File: config.mk
export PLATFORM = asap7
export DESIGN_NAME = prog_loader
export DESIGN_NICKNAME = d
export VERILOG_FILES = /design/src/rtl/prog_loader.sv
export SDC_FILE = /design/constraint.sdc
export NUM_CORES = 1
export LEC_CHECK = 0
export ABC_AREA = 1
export BUFFER_PORTS_ARGS = -buffer_cell BUFx2_ASAP7_75t_R
export CORE_UTILIZATION = 58
export CORNER = TC
export DETAILED_ROUTE_END_ITERATION = 7
export PLACE_DENSITY = 0.8
export SYNTH_ARGS = -nofsm -noshare
export SYNTH_HDL_FRONTEND = slang
export SYNTH_SLANG_ARGS = --single-unit
File: constraint.sdc
# times in ps, capacitances in fF
create_clock -name clk -period 720 [get_ports clk]
set_input_delay 108 -clock clk [delete_from_list [all_inputs] [get_ports clk]]
set_output_delay 108 -clock clk [all_outputs]
set_load 0.5 [all_outputs]
File: src/rtl/prog_loader.sv
// prog_loader: receives a length-prefixed, XOR-checksummed byte image and writes it word-by-word into instruction memory while holding the CPU
module prog_loader #(
  parameter int IM_WORDS = 256,
  parameter int ADDR_W   = 10
) (
  input  logic              clk,
  input  logic              rst,
  input  logic              load_start,
  input  logic              in_valid,
  input  logic [7:0]        in_data,
  output logic              in_ready,
  output logic              im_we,
  output logic [ADDR_W-1:0] im_addr,
  output logic [31:0]       im_wdata,
  output logic              cpu_hold,
  output logic              pc_rst,
  output logic              done,
  output logic              err_chk,
  output logic              err_ovf
);
  typedef enum logic [2:0] {IDLE, LEN_HI, LEN_LO, DATA, WRITE, CHECK, DONE} state_t;
  localparam logic [16:0] IMW = 17'(IM_WORDS);
  state_t state, nxt;
  logic [15:0] n, idx, n_lo;
  logic [1:0]  lane;
  logic [31:0] wbuf;
  logic [7:0]  csum;
  logic        xfer;
  assign xfer = in_valid & in_ready;
  assign n_lo = {n[15:8], in_data};
  always_comb begin
    nxt = state;
    case (state)
      IDLE:    nxt = load_start ? LEN_HI : IDLE;
      LEN_HI:  nxt = xfer ? LEN_LO : LEN_HI;
      LEN_LO:  nxt = !xfer ? LEN_LO : (n_lo == 16'd0 ? CHECK : DATA);
      DATA:    nxt = (xfer && lane == 2'd3) ? WRITE : DATA;
      WRITE:   nxt = (idx + 16'd1 == n) ? CHECK : DATA;
      CHECK:   nxt = xfer ? DONE : CHECK;
      DONE:    nxt = IDLE;
      default: nxt = IDLE;
    endcase
  end
  // Outputs are registered from the next state so they line up with the state they describe
  always_ff @(posedge clk) begin
    if (rst) begin
      state    <= IDLE;
      in_ready <= 1'b0;
      im_we    <= 1'b0;
      im_addr  <= '0;
      im_wdata <= '0;
      cpu_hold <= 1'b0;
      pc_rst   <= 1'b0;
      done     <= 1'b0;
      err_chk  <= 1'b0;
      err_ovf  <= 1'b0;
      n        <= '0;
      idx      <= '0;
      lane     <= '0;
      wbuf     <= '0;
      csum     <= '0;
    end else begin
      state    <= nxt;
      in_ready <= nxt inside {LEN_HI, LEN_LO, DATA, CHECK};
      cpu_hold <= nxt != IDLE;
      done     <= nxt == DONE;
      pc_rst   <= nxt == DONE;
      im_we    <= 1'b0;
      if (state == IDLE && load_start) begin
        err_chk <= 1'b0;
        err_ovf <= 1'b0;
        csum    <= '0;
        idx     <= '0;
        lane    <= '0;
      end
      if (xfer && state != CHECK) csum <= csum ^ in_data;
      if (xfer && state == LEN_HI) n[15:8] <= in_data;
      if (xfer && state == LEN_LO) begin
        n[7:0] <= in_data;
        if ({1'b0, n_lo} > IMW) err_ovf <= 1'b1;
      end
      if (xfer && state == DATA) begin
        wbuf <= {wbuf[23:0], in_data};
        lane <= lane + 2'd1;
        if (lane == 2'd3) begin
          im_wdata <= {wbuf[23:0], in_data};
          im_addr  <= {idx[ADDR_W-3:0], 2'b00};
          im_we    <= {1'b0, idx} < IMW;
        end
      end
      if (state == WRITE) idx <= idx + 16'd1;
      if (xfer && state == CHECK) err_chk <= in_data != csum;
    end
  end
endmodule

# Word level (Yosys, flattened, before mapping)
# Cells that the tools add are included.
dict set report word_totals {
  word_cells 73
  out_inout_bits 49
  input_bits 12
  register_bits 115
}
dict set report op_classes {
  add_sub_neg 2
  magnitude_cmp 2
  n_reduce_logical 17
  n_bitwise 4
  n_mux 19
  n_eq_ne 14
}
# cell n
set op_table {}
lappend op_table {{$mux W16} 2}
lappend op_table {{$pmux W3 S6} 1}
lappend op_table {{$add A16 B1 Y16 const B} 1}
lappend op_table {{$eq A16 B16 Y1} 1}
lappend op_table {{$gt A16 B9 Y1 const B} 1}
lappend op_table {{$logic_not A16 Y1} 1}
lappend op_table {{$lt A16 B9 Y1 const B} 1}
lappend op_table {{$mux W8} 2}
lappend op_table {{$eq A3 B2 Y1 const B} 4}
lappend op_table {{$eq A3 B3 Y1 const B} 4}
lappend op_table {{$mux W3} 4}
lappend op_table {{$mux W2} 4}
lappend op_table {{$ne A8 B8 Y1} 1}
lappend op_table {{$reduce_bool A2 Y1} 4}
lappend op_table {{$xor A8 B8 Y8} 1}
lappend op_table {{$logic_and A1 B1 Y1} 7}
lappend op_table {{$eq A3 B1 Y1 const B} 2}
lappend op_table {{$mux W1} 6}
lappend op_table {{$reduce_bool A4 Y1} 1}
lappend op_table {{$logic_not A3 Y1} 1}
lappend op_table {{$ne A3 B3 Y1 const B} 1}
lappend op_table {{$reduce_bool A3 Y1} 1}
lappend op_table {{$reduce_or A3 Y1} 1}
lappend op_table {{$add A2 B1 Y2 const B} 1}
lappend op_table {{other kinds (4)} 5}

# Longest topological paths before layout
# Gate-level depths: netlist of the first run.
dict set report logic_depth {
  depth_word 6
  depth_mapped 13
  ltp_nobuf 13
}

# Least setup slack after synthesis of the first run
# OpenSTA, ideal clock, no wires.
dict set report synth_timing {
  path_type {in2reg}
  from {in in_valid}
  to {reg cpu_hold}
  setup_ps 20.6
  path_buffers 1
  stages 10
  required_time_ps 699.4
  arrival_ps 311.3
  path_slack_ps 388.1
  path_cell_list {AND2x2 AND3x1 BUFx2 AND2x4 INVx1 AND2x2 OA21x2 INVx1 OAI21x1 NAND2x2}
}
dict set report synth_between {
  elab_chain_len 5
  elab_cells_between_ends 8
  classes_between {mux (5); bitwise (1); reduce/logical (2)}
}
# item line
set synth_rtl {}
lappend synth_rtl {{from (decl)} 9} ;# input logic in_valid,
lappend synth_rtl {{$and A1 B1 Y1 *} 29} ;# assign xfer = in_valid & in_ready;
lappend synth_rtl {{$logic_and A1 B1 Y1} 37} ;# DATA: nxt = (xfer && lane == 2'd3) ? WRITE : DATA;
lappend synth_rtl {{$mux W3} 37}
lappend synth_rtl {{$pmux W3 S6 *} 33} ;# case (state)
lappend synth_rtl {{$reduce_bool A3 Y1 *} 65} ;# cpu_hold <= nxt != IDLE;
lappend synth_rtl {{to (signal assigned)} 52} ;# cpu_hold <= 1'b0;
lappend synth_rtl {{to (signal assigned)} 65}
lappend synth_rtl {{to (decl)} 15} ;# output logic cpu_hold,
# Every way passes the cells marked *; elsewhere a longest branch is shown, timed or not.
# A chain may end at the register's enable or synchronous reset.

# Final worst setup path of the first run
dict set report layout_timing {
  from {reg state[1]}
  to {reg lane[0]}
}
dict set report layout_between {
  elab_chain_len 3
  elab_cells_between_ends 6
  classes_between {eq/ne (1); mux (1); reduce/logical (4)}
}
# item line
set layout_rtl {}
lappend layout_rtl {{from (decl)} 23} ;# state_t state, nxt;
lappend layout_rtl {{from (signal assigned)} 63} ;# state <= nxt;
lappend layout_rtl {{$eq A3 B2 Y1 or $logic_not A3 Y1 (tied branches)} {82, 69}}
lappend layout_rtl {{$logic_and A1 B1 Y1, on equally long branches} {82, 69}}
lappend layout_rtl {{$mux W2 or $reduce_bool A2 Y1 (tied branches)} -}
lappend layout_rtl {{to (signal assigned)} 84} ;# lane <= lane + 2'd1;
lappend layout_rtl {{to (decl)} 25} ;# logic [1:0] lane;
# Parallel ways exist; a longest one is shown, timed or not.

==> summary.md, run 1 <==
| Metric | Value |
|---|---|
| Fraction of layout cells with a size suffix above 1 | 39.7% |
| Wire per inst | 1.97 um |
| Crit share post-route | 61.9% |
| DRC violations left | 0 |
| Synth area leaders | DFFHQNx1 (40%), OA21x2 (12%), INVx1 (6.6%) |
| Power Density | 5090 nW/um2 |
| # clock sinks | 115 |
| Main flop type after synthesis | DFFHQNx1 |
| Dpl hpwl | 1130 um |
| H-tree depth | 4 |
| Reg clk slew, reported paths | 15 ps |
| Num CTS Buffers | 17 |
| Max-slew violations | 0 |
| CP startpoint kind | register |
| Avg Cell Area, Syn | 0.125 um2 |
| Post-synth top area cell | DFFHQNx1 |
| Worst hold path type | register to register |
| Final setup violation count | 0 |
| Cell Rows | 44 |
| Setup TNS Final | 0 ps |
| Nets | 734 |
| CTS root buffer | BUFx4 |
| Minimum clock period | 446 ps |
| Global-route wire length before repair | 2630 um |
| Top-Level Pins | 61 |
| RSZ-0062 raised after global routing | no |
| Synth Cell Area | 84.7 um2 |
| Detail Route Antenna Nets | 0 |
| Worst-Skew Late Latency | 84 ps |
| Vias in the first global route | 5485 |
| Via count | 5914 |
| P_leak | 97.3 nW |
| Clock buffer depth | 2 |
| Synth Instances | 679 |
| Final Skew | 6.28 ps |
| Register bit total from synthesis | 115 |
| Outcome | completed |
| Synth cell types | 34 |
| CTS tree | done |
| 1st-iter DRT viols | 167 |
| Max Clock Freq | 2.24 GHz |
| Count leader, synth | INVx1 |
| Initial Util | 59.2% |
| Port Buf Inserts | 58 |
| Fillers | 704 |
| Cts hold-fix bufs | 0 |
| Vias per cell | 7.19 |
| Core footprint | 143 um2 |
| Layout area overhead | 12.2% |
| Seq/Total Area, Yosys | 39.6% |
| Die height | 14.1 um |
| Slew headroom | 22.9% |
| CP Max Fanout | 27 |
| GRT Util Overall | 10.5% |
| Grt ovf | 0 |
| Die span in x | 14.1 um |
| Flop2flop setup slack | 274 ps |
| GP Congestion | 0.531 |
| CP arrival | 519 ps |
| Worst setup path class | register to register |
| Worst VDD drop | 1.37 mV |
| Post-synth top cells | INVx1 (128), DFFHQNx1 (115), OA21x2 (97), AND2x2 (39), NAND2x1 (39) |
| Crit path capture type | register |
| Post_cts resized | 0 |
| N_diodes | 0 |
| Synth warn | 1 |
| 1st-pass router iterations | 4 |
| Largest net degree at the start of global routing | 75 |
| Routed WL | 1620 um |
| Die area | 198 um2 |
| Max Cap Viol | 0 |
| Postcts setup bufs | 0 |
| Core Util, Final | 66.4% |
| Final hold viol count | 0 |
| Synth async-reset ratio | 0% |
| Post-synth top area share | 39.6% |
| Required @ worst endpoint | 793 ps |
| Slew @ Worst Pin | 247 ps |
kinds of logic (layout without fill, tap and decap cells):
| family | Yosys count | count (layout) | share of synthesized area (%) |
|---|---|---|---|
| buffers and inverters | 166 | 221 | 10.3 |
| XOR/XNOR | 20 | 20 | 3.86 |
| AND/OR/NAND/NOR | 166 | 166 | 19.7 |
| AO/OA/AOI/OAI | 211 | 211 | 26.5 |
| other | 1 | 2 | 0.0517 |
| flip-flops | 115 | 115 | 39.6 |
worst max-delay path, stage by stage, from the launching register on:
cell	delay (ps)
DFFHQNx1	59
INVx1	24
AND3x1	82
AND2x2	77
INVx1	98
AO21x1	46
OA211x2	36
layout by cell type (no fill, tap or decap), types with 4 or more instances in the layout:
| master | instances |
|---|---|
| BUFx24 | 4 |
| NOR2x2 | 6 |
| BUFx10 | 17 |
| AND2x2 | 39 |
| INVx1 | 127 |
| DFFHQNx1 | 115 |
| BUFx2 | 60 |
| XNOR2x2 | 6 |
| AOI21x1 | 20 |
| NOR2x1 | 35 |
| OA211x2 | 30 |
| AO21x1 | 29 |
| NAND2x1 | 39 |
| NAND3x1 | 8 |
| OA21x2 | 97 |
| AO22x1 | 4 |
| XOR2x2 | 10 |
| NAND2x2 | 8 |
| AND3x1 | 10 |
| NOR3x1 | 7 |
| OAI21x1 | 14 |
| AO32x1 | 17 |
| INVx6 | 6 |
stage by stage:
step	cell area, um2	std cells	worst slack (ps)	power [mW]	hold WS [ps]
floorplan	84.7	680	388	0.225	50.4
global placement	88.6	791	285	0.229	52.9
detailed placement	88.6	791	281	0.229	53.2
CTS	94.9	823	282	0.484	53.2
global route	94.9	823	256	0.493	54.6
finish	94.9	823	274	0.483	53.1
report_power, final:
part           leakage (nW)  internal (mW)  total, mW  switching [mW]
logic                  62.7         0.0119     0.0271          0.0152
clock network          9.46          0.168      0.260          0.0914
registers              25.2          0.194      0.196         0.00218
sequential cells by signal, summed over array words and instances, names as in the netlist:
register,flops
cpu_hold,1
csum,8
done,1
err_chk,1
err_ovf,1
idx,16
im_addr,8
im_wdata,32
im_we,1
in_ready,1
lane,2
n,16
state,3
wbuf,24
cell type report:
class                      instances  area, um2  area share, %
tie                                2     0.0875         0.0921
clock inverter                     8      0.875          0.921
inverter                         129       5.67           5.97
sequential                       115       33.5           35.3
multi-input combinational        397       42.3           44.6
clock buffer                      24       5.47           5.76
tap                               88       2.57           2.70
timing repair buffer              60       4.40           4.64
per-layer routing:
layer / vias up / wire length [um] / track usage [%]
M1: 2286 / - / -
M2: 3216 / 598 / 23.1
M3: 347 / 821 / 21.3
M4: 65 / 151 / 3.68
M5: 0 / 49 / 3.10
M6: 0 / 0 / 0
M7: - / 0 / 0
path summary, 6_finish.rpt:
path                              startpoint           end  cells after the start
worst max-delay path                state[1]       lane[0]                      6
worst min register to register  im_wdata[30]  im_wdata[30]                      1
worst min-delay path            im_wdata[30]  im_wdata[30]                      1
worst max register to register      state[1]       lane[0]                      6
Power figures use the tool's default switching activity.
==> run 2, diff against run 1 <==
--- a/config.mk
+++ b/config.mk
@@ -7,10 +7,10 @@
 export LEC_CHECK = 0
 export ABC_AREA = 1
 export BUFFER_PORTS_ARGS = -buffer_cell BUFx2_ASAP7_75t_R
-export CORE_UTILIZATION = 58
+export CORE_UTILIZATION = 54
 export CORNER = TC
 export DETAILED_ROUTE_END_ITERATION = 7
-export PLACE_DENSITY = 0.8
+export PLACE_DENSITY = 0.78
 export SYNTH_ARGS = -nofsm -noshare
 export SYNTH_HDL_FRONTEND = slang
 export SYNTH_SLANG_ARGS = --single-unit
==> constraint.sdc (replaced) <==
# times in ps, capacitances in fF
create_clock -name clk -period 360 [get_ports clk]
set_input_delay 54 -clock clk [delete_from_list [all_inputs] [get_ports clk]]
set_output_delay 54 -clock clk [all_outputs]
set_load 0.5 [all_outputs]
==> run 2 against run 1 <==
Wire length up 2.6%. Critical endpoint is now cpu_hold. Global-route usage down 0.59 points. Cell count up 2.2%. Power up 98%. Sequential share of layout area down 0.48 points. Non-clock buffer count up 14. Die area up 6.3%. Combinational power up 100%. Worst hold slack worse by 44 ps. Utilization down 4.2 points. First-iteration DRC count down 20%.
==> summary.md, run 2 (synthesis gave the netlist of run 1 again) <==
| Metric | Value |
|---|---|
| CTS tree | done |
| Final hold viol count | 0 |
| Critical Path, Cell by Cell | NOR2x1 > NAND2x1 > NOR2x1 > NAND2x1 > AOI21x1 > NOR2x1 > NOR2x1 > NAND2x1 > NOR3x1 > OAI21x1 > AOI21x1 > NAND2x2 |
| Hold Slack | 8.86 ps |
| Sw Share | 21.6% |
| Reg clk slew, reported paths | 14 ps |
| Vias per cell | 6.94 |
| Pint | 0.751 mW |
| Slowest cell on crit path | DFFHQNx1 |
| Grt ovf | 0 |
| 1st-pass router iterations | 4 |
| Outcome | completed |
| Top-Level Pins | 61 |
| Worst R2R Start | idx[7] |
| P_leak | 100 nW |
| Nets | 748 |
| Slew @ Worst Pin | 136 ps |
| Flop pwr share | 41.1% |
| Final setup violation count | 0 |
| FF-to-FF path depth | 12 |
| Crit path capture type | register |
| H-tree depth | 4 |
| Worst path max stage delay | 69 ps |
| Setup TNS Final | 0 ps |
| Initial Util | 54.6% |
| Flop2flop setup slack | 12 ps |
| Die height | 14.5 um |
| N_diodes | 0 |
| Cell Rows | 46 |
| Vias in the first global route | 5693 |
| Largest net degree at the start of global routing | 46 |
| Fillers | 792 |
| Detail Route Antenna Nets | 0 |
| GRT Util Overall | 9.92% |
| CTS root buffer | BUFx4 |
| Core Util, Final | 62.2% |
| GP Congestion | 0.552 |
| Setup crit start | idx[7] |
| Worst VDD drop | 3.63 mV |
| RSZ-0062 raised after global routing | no |
| Reg with most FFs | im_wdata |
| Gate power share | 5.7% |
| Pre-CTS WS | 10.4 ps |
| Minimum clock period | 348 ps |
| Worst Setup EP | cpu_hold |
| Die area | 211 um2 |
| RR Endpoint | cpu_hold |
| Power Density | 9950 nW/um2 |
| Layout area overhead | 13.8% |
| Max Cap Viol | 0 |
| Core footprint | 155 um2 |
| Max reg flops | 32 |
| Footprint of the multi-input gates | 42.3 um2 |
| Top flop regs | im_wdata (32), wbuf (24) |
| Max Clock Freq | 2.88 GHz |
| Fraction of layout cells with a size suffix above 1 | 41.0% |
| Crit share post-route | 96.6% |
| Register area | 33.5 um2 |
| Required @ worst endpoint | 428 ps |
| Die span in x | 14.5 um |
| Psw | 0.207 mW |
| Worst setup path class | register to register |
| CP Max Fanout | 5 |
| Slew headroom | 57.6% |
| Port Buf Inserts | 58 |
| Global-route wire length before repair | 2690 um |
| Dpl hpwl | 1180 um |
| Clk pwr share | 53.2% |
| Final Skew | 5.49 ps |
| Num CTS Buffers | 17 |
| Wire per inst | 1.98 um |
| Max-slew violations | 0 |
| # clock sinks | 115 |
| Via count | 5837 |
| Worst-Skew Late Latency | 84 ps |
| Worst setup margin | 12.2 ps |
| CP arrival | 415 ps |
| Clock buffer depth | 2 |
| Routed WL | 1660 um |
| 1st-iter DRT viols | 133 |
| CP startpoint kind | register |
| Leading cell types in the layout, fill and taps excluded | INVx1 (127), DFFHQNx1 (114), OA21x2 (97), BUFx2 (61) |
| Most common cell after layout, fill and taps aside | INVx1 |
| Worst hold path type | input port to register |
| DRC violations left | 0 |
| Crit path top cell by count | NOR2x1 |
==> run 2: changes by cell type in the layout (fill, tap and decap cells not counted), moves of 2 or more <==
| cell | delta |
|---|---|
| BUFx6f | +2 |
| INVx6 | -5 |
| INVx5 | +2 |
| BUFx3 | +12 |
==> run 2: cell type report <==
type / instances / share of cell area [%]
Multi-Input combinational cell: 397 / 44.0
Timing Repair Buffer: 74 / 5.97
Clock inverter: 6 / 0.590
Tie cell: 2 / 0.0908
Tap cell: 92 / 2.79
Inverter: 129 / 5.89
Clock buffer: 26 / 5.87
Sequential cell: 115 / 34.8
==> run 2: power by group through the flow <==
stage / Sequential [mW] / Combinational [mW] / Clock [mW]
finish: 0.393 / 0.0547 / 0.510
detailed placement: 0.405 / 0.0541 / 0
floorplan: 0.404 / 0.0453 / 0
CTS: 0.393 / 0.0546 / 0.511
global placement: 0.405 / 0.0534 / 0
global route: 0.393 / 0.0574 / 0.524
==> run 2: worst min path at each step <==
stage | startpoint | end | slack [ps] | depth (start not counted)
after global routing | in_data[4] | im_wdata[4] | 4 | 2
after floorplan | wbuf[21] | wbuf[21] | 50 | 1
after CTS | in_data[0] | im_wdata[0] | 7 | 2
after global placement | im_wdata[30] | im_wdata[30] | 53 | 1
final | in_data[5] | n[5] | 9 | 2
after detailed placement | im_wdata[29] | im_wdata[29] | 54 | 1
==> run 2: timing repair <==
item                       CTS  global route
hold buffers                 0             0
setup endpoints to repair    0             3
resized for setup            0             1
setup buffers                0             0
hold endpoints to repair     0             0
==> run 2: layer usage <==
metal	share of wire, %	wire length (um)	vias to the layer above	global-route usage (%)
M1	-	-	2315	-
M2	37	612	3117	21.7
M3	51	840	344	20.6
M4	9.8	163	61	2.80
M5	2.9	48	0	3.01
M6	0	0	0	0
M7	0	0	-	0
==> run 2: through the flow <==
step                instances  total power [mW]  instance area, um2
global placement          809             0.458                90.1
floorplan                 680             0.449                84.7
detailed placement        809             0.459                90.1
global route              841             0.975                96.3
CTS                       841             0.959                96.3
finish                    841             0.958                96.3
==> run 2: worst max-delay path, delay by kind of cell, from the launching register on <==
family	cells	cell delay, ps
simple gates	9	207
flops	1	69
compound gates	3	54
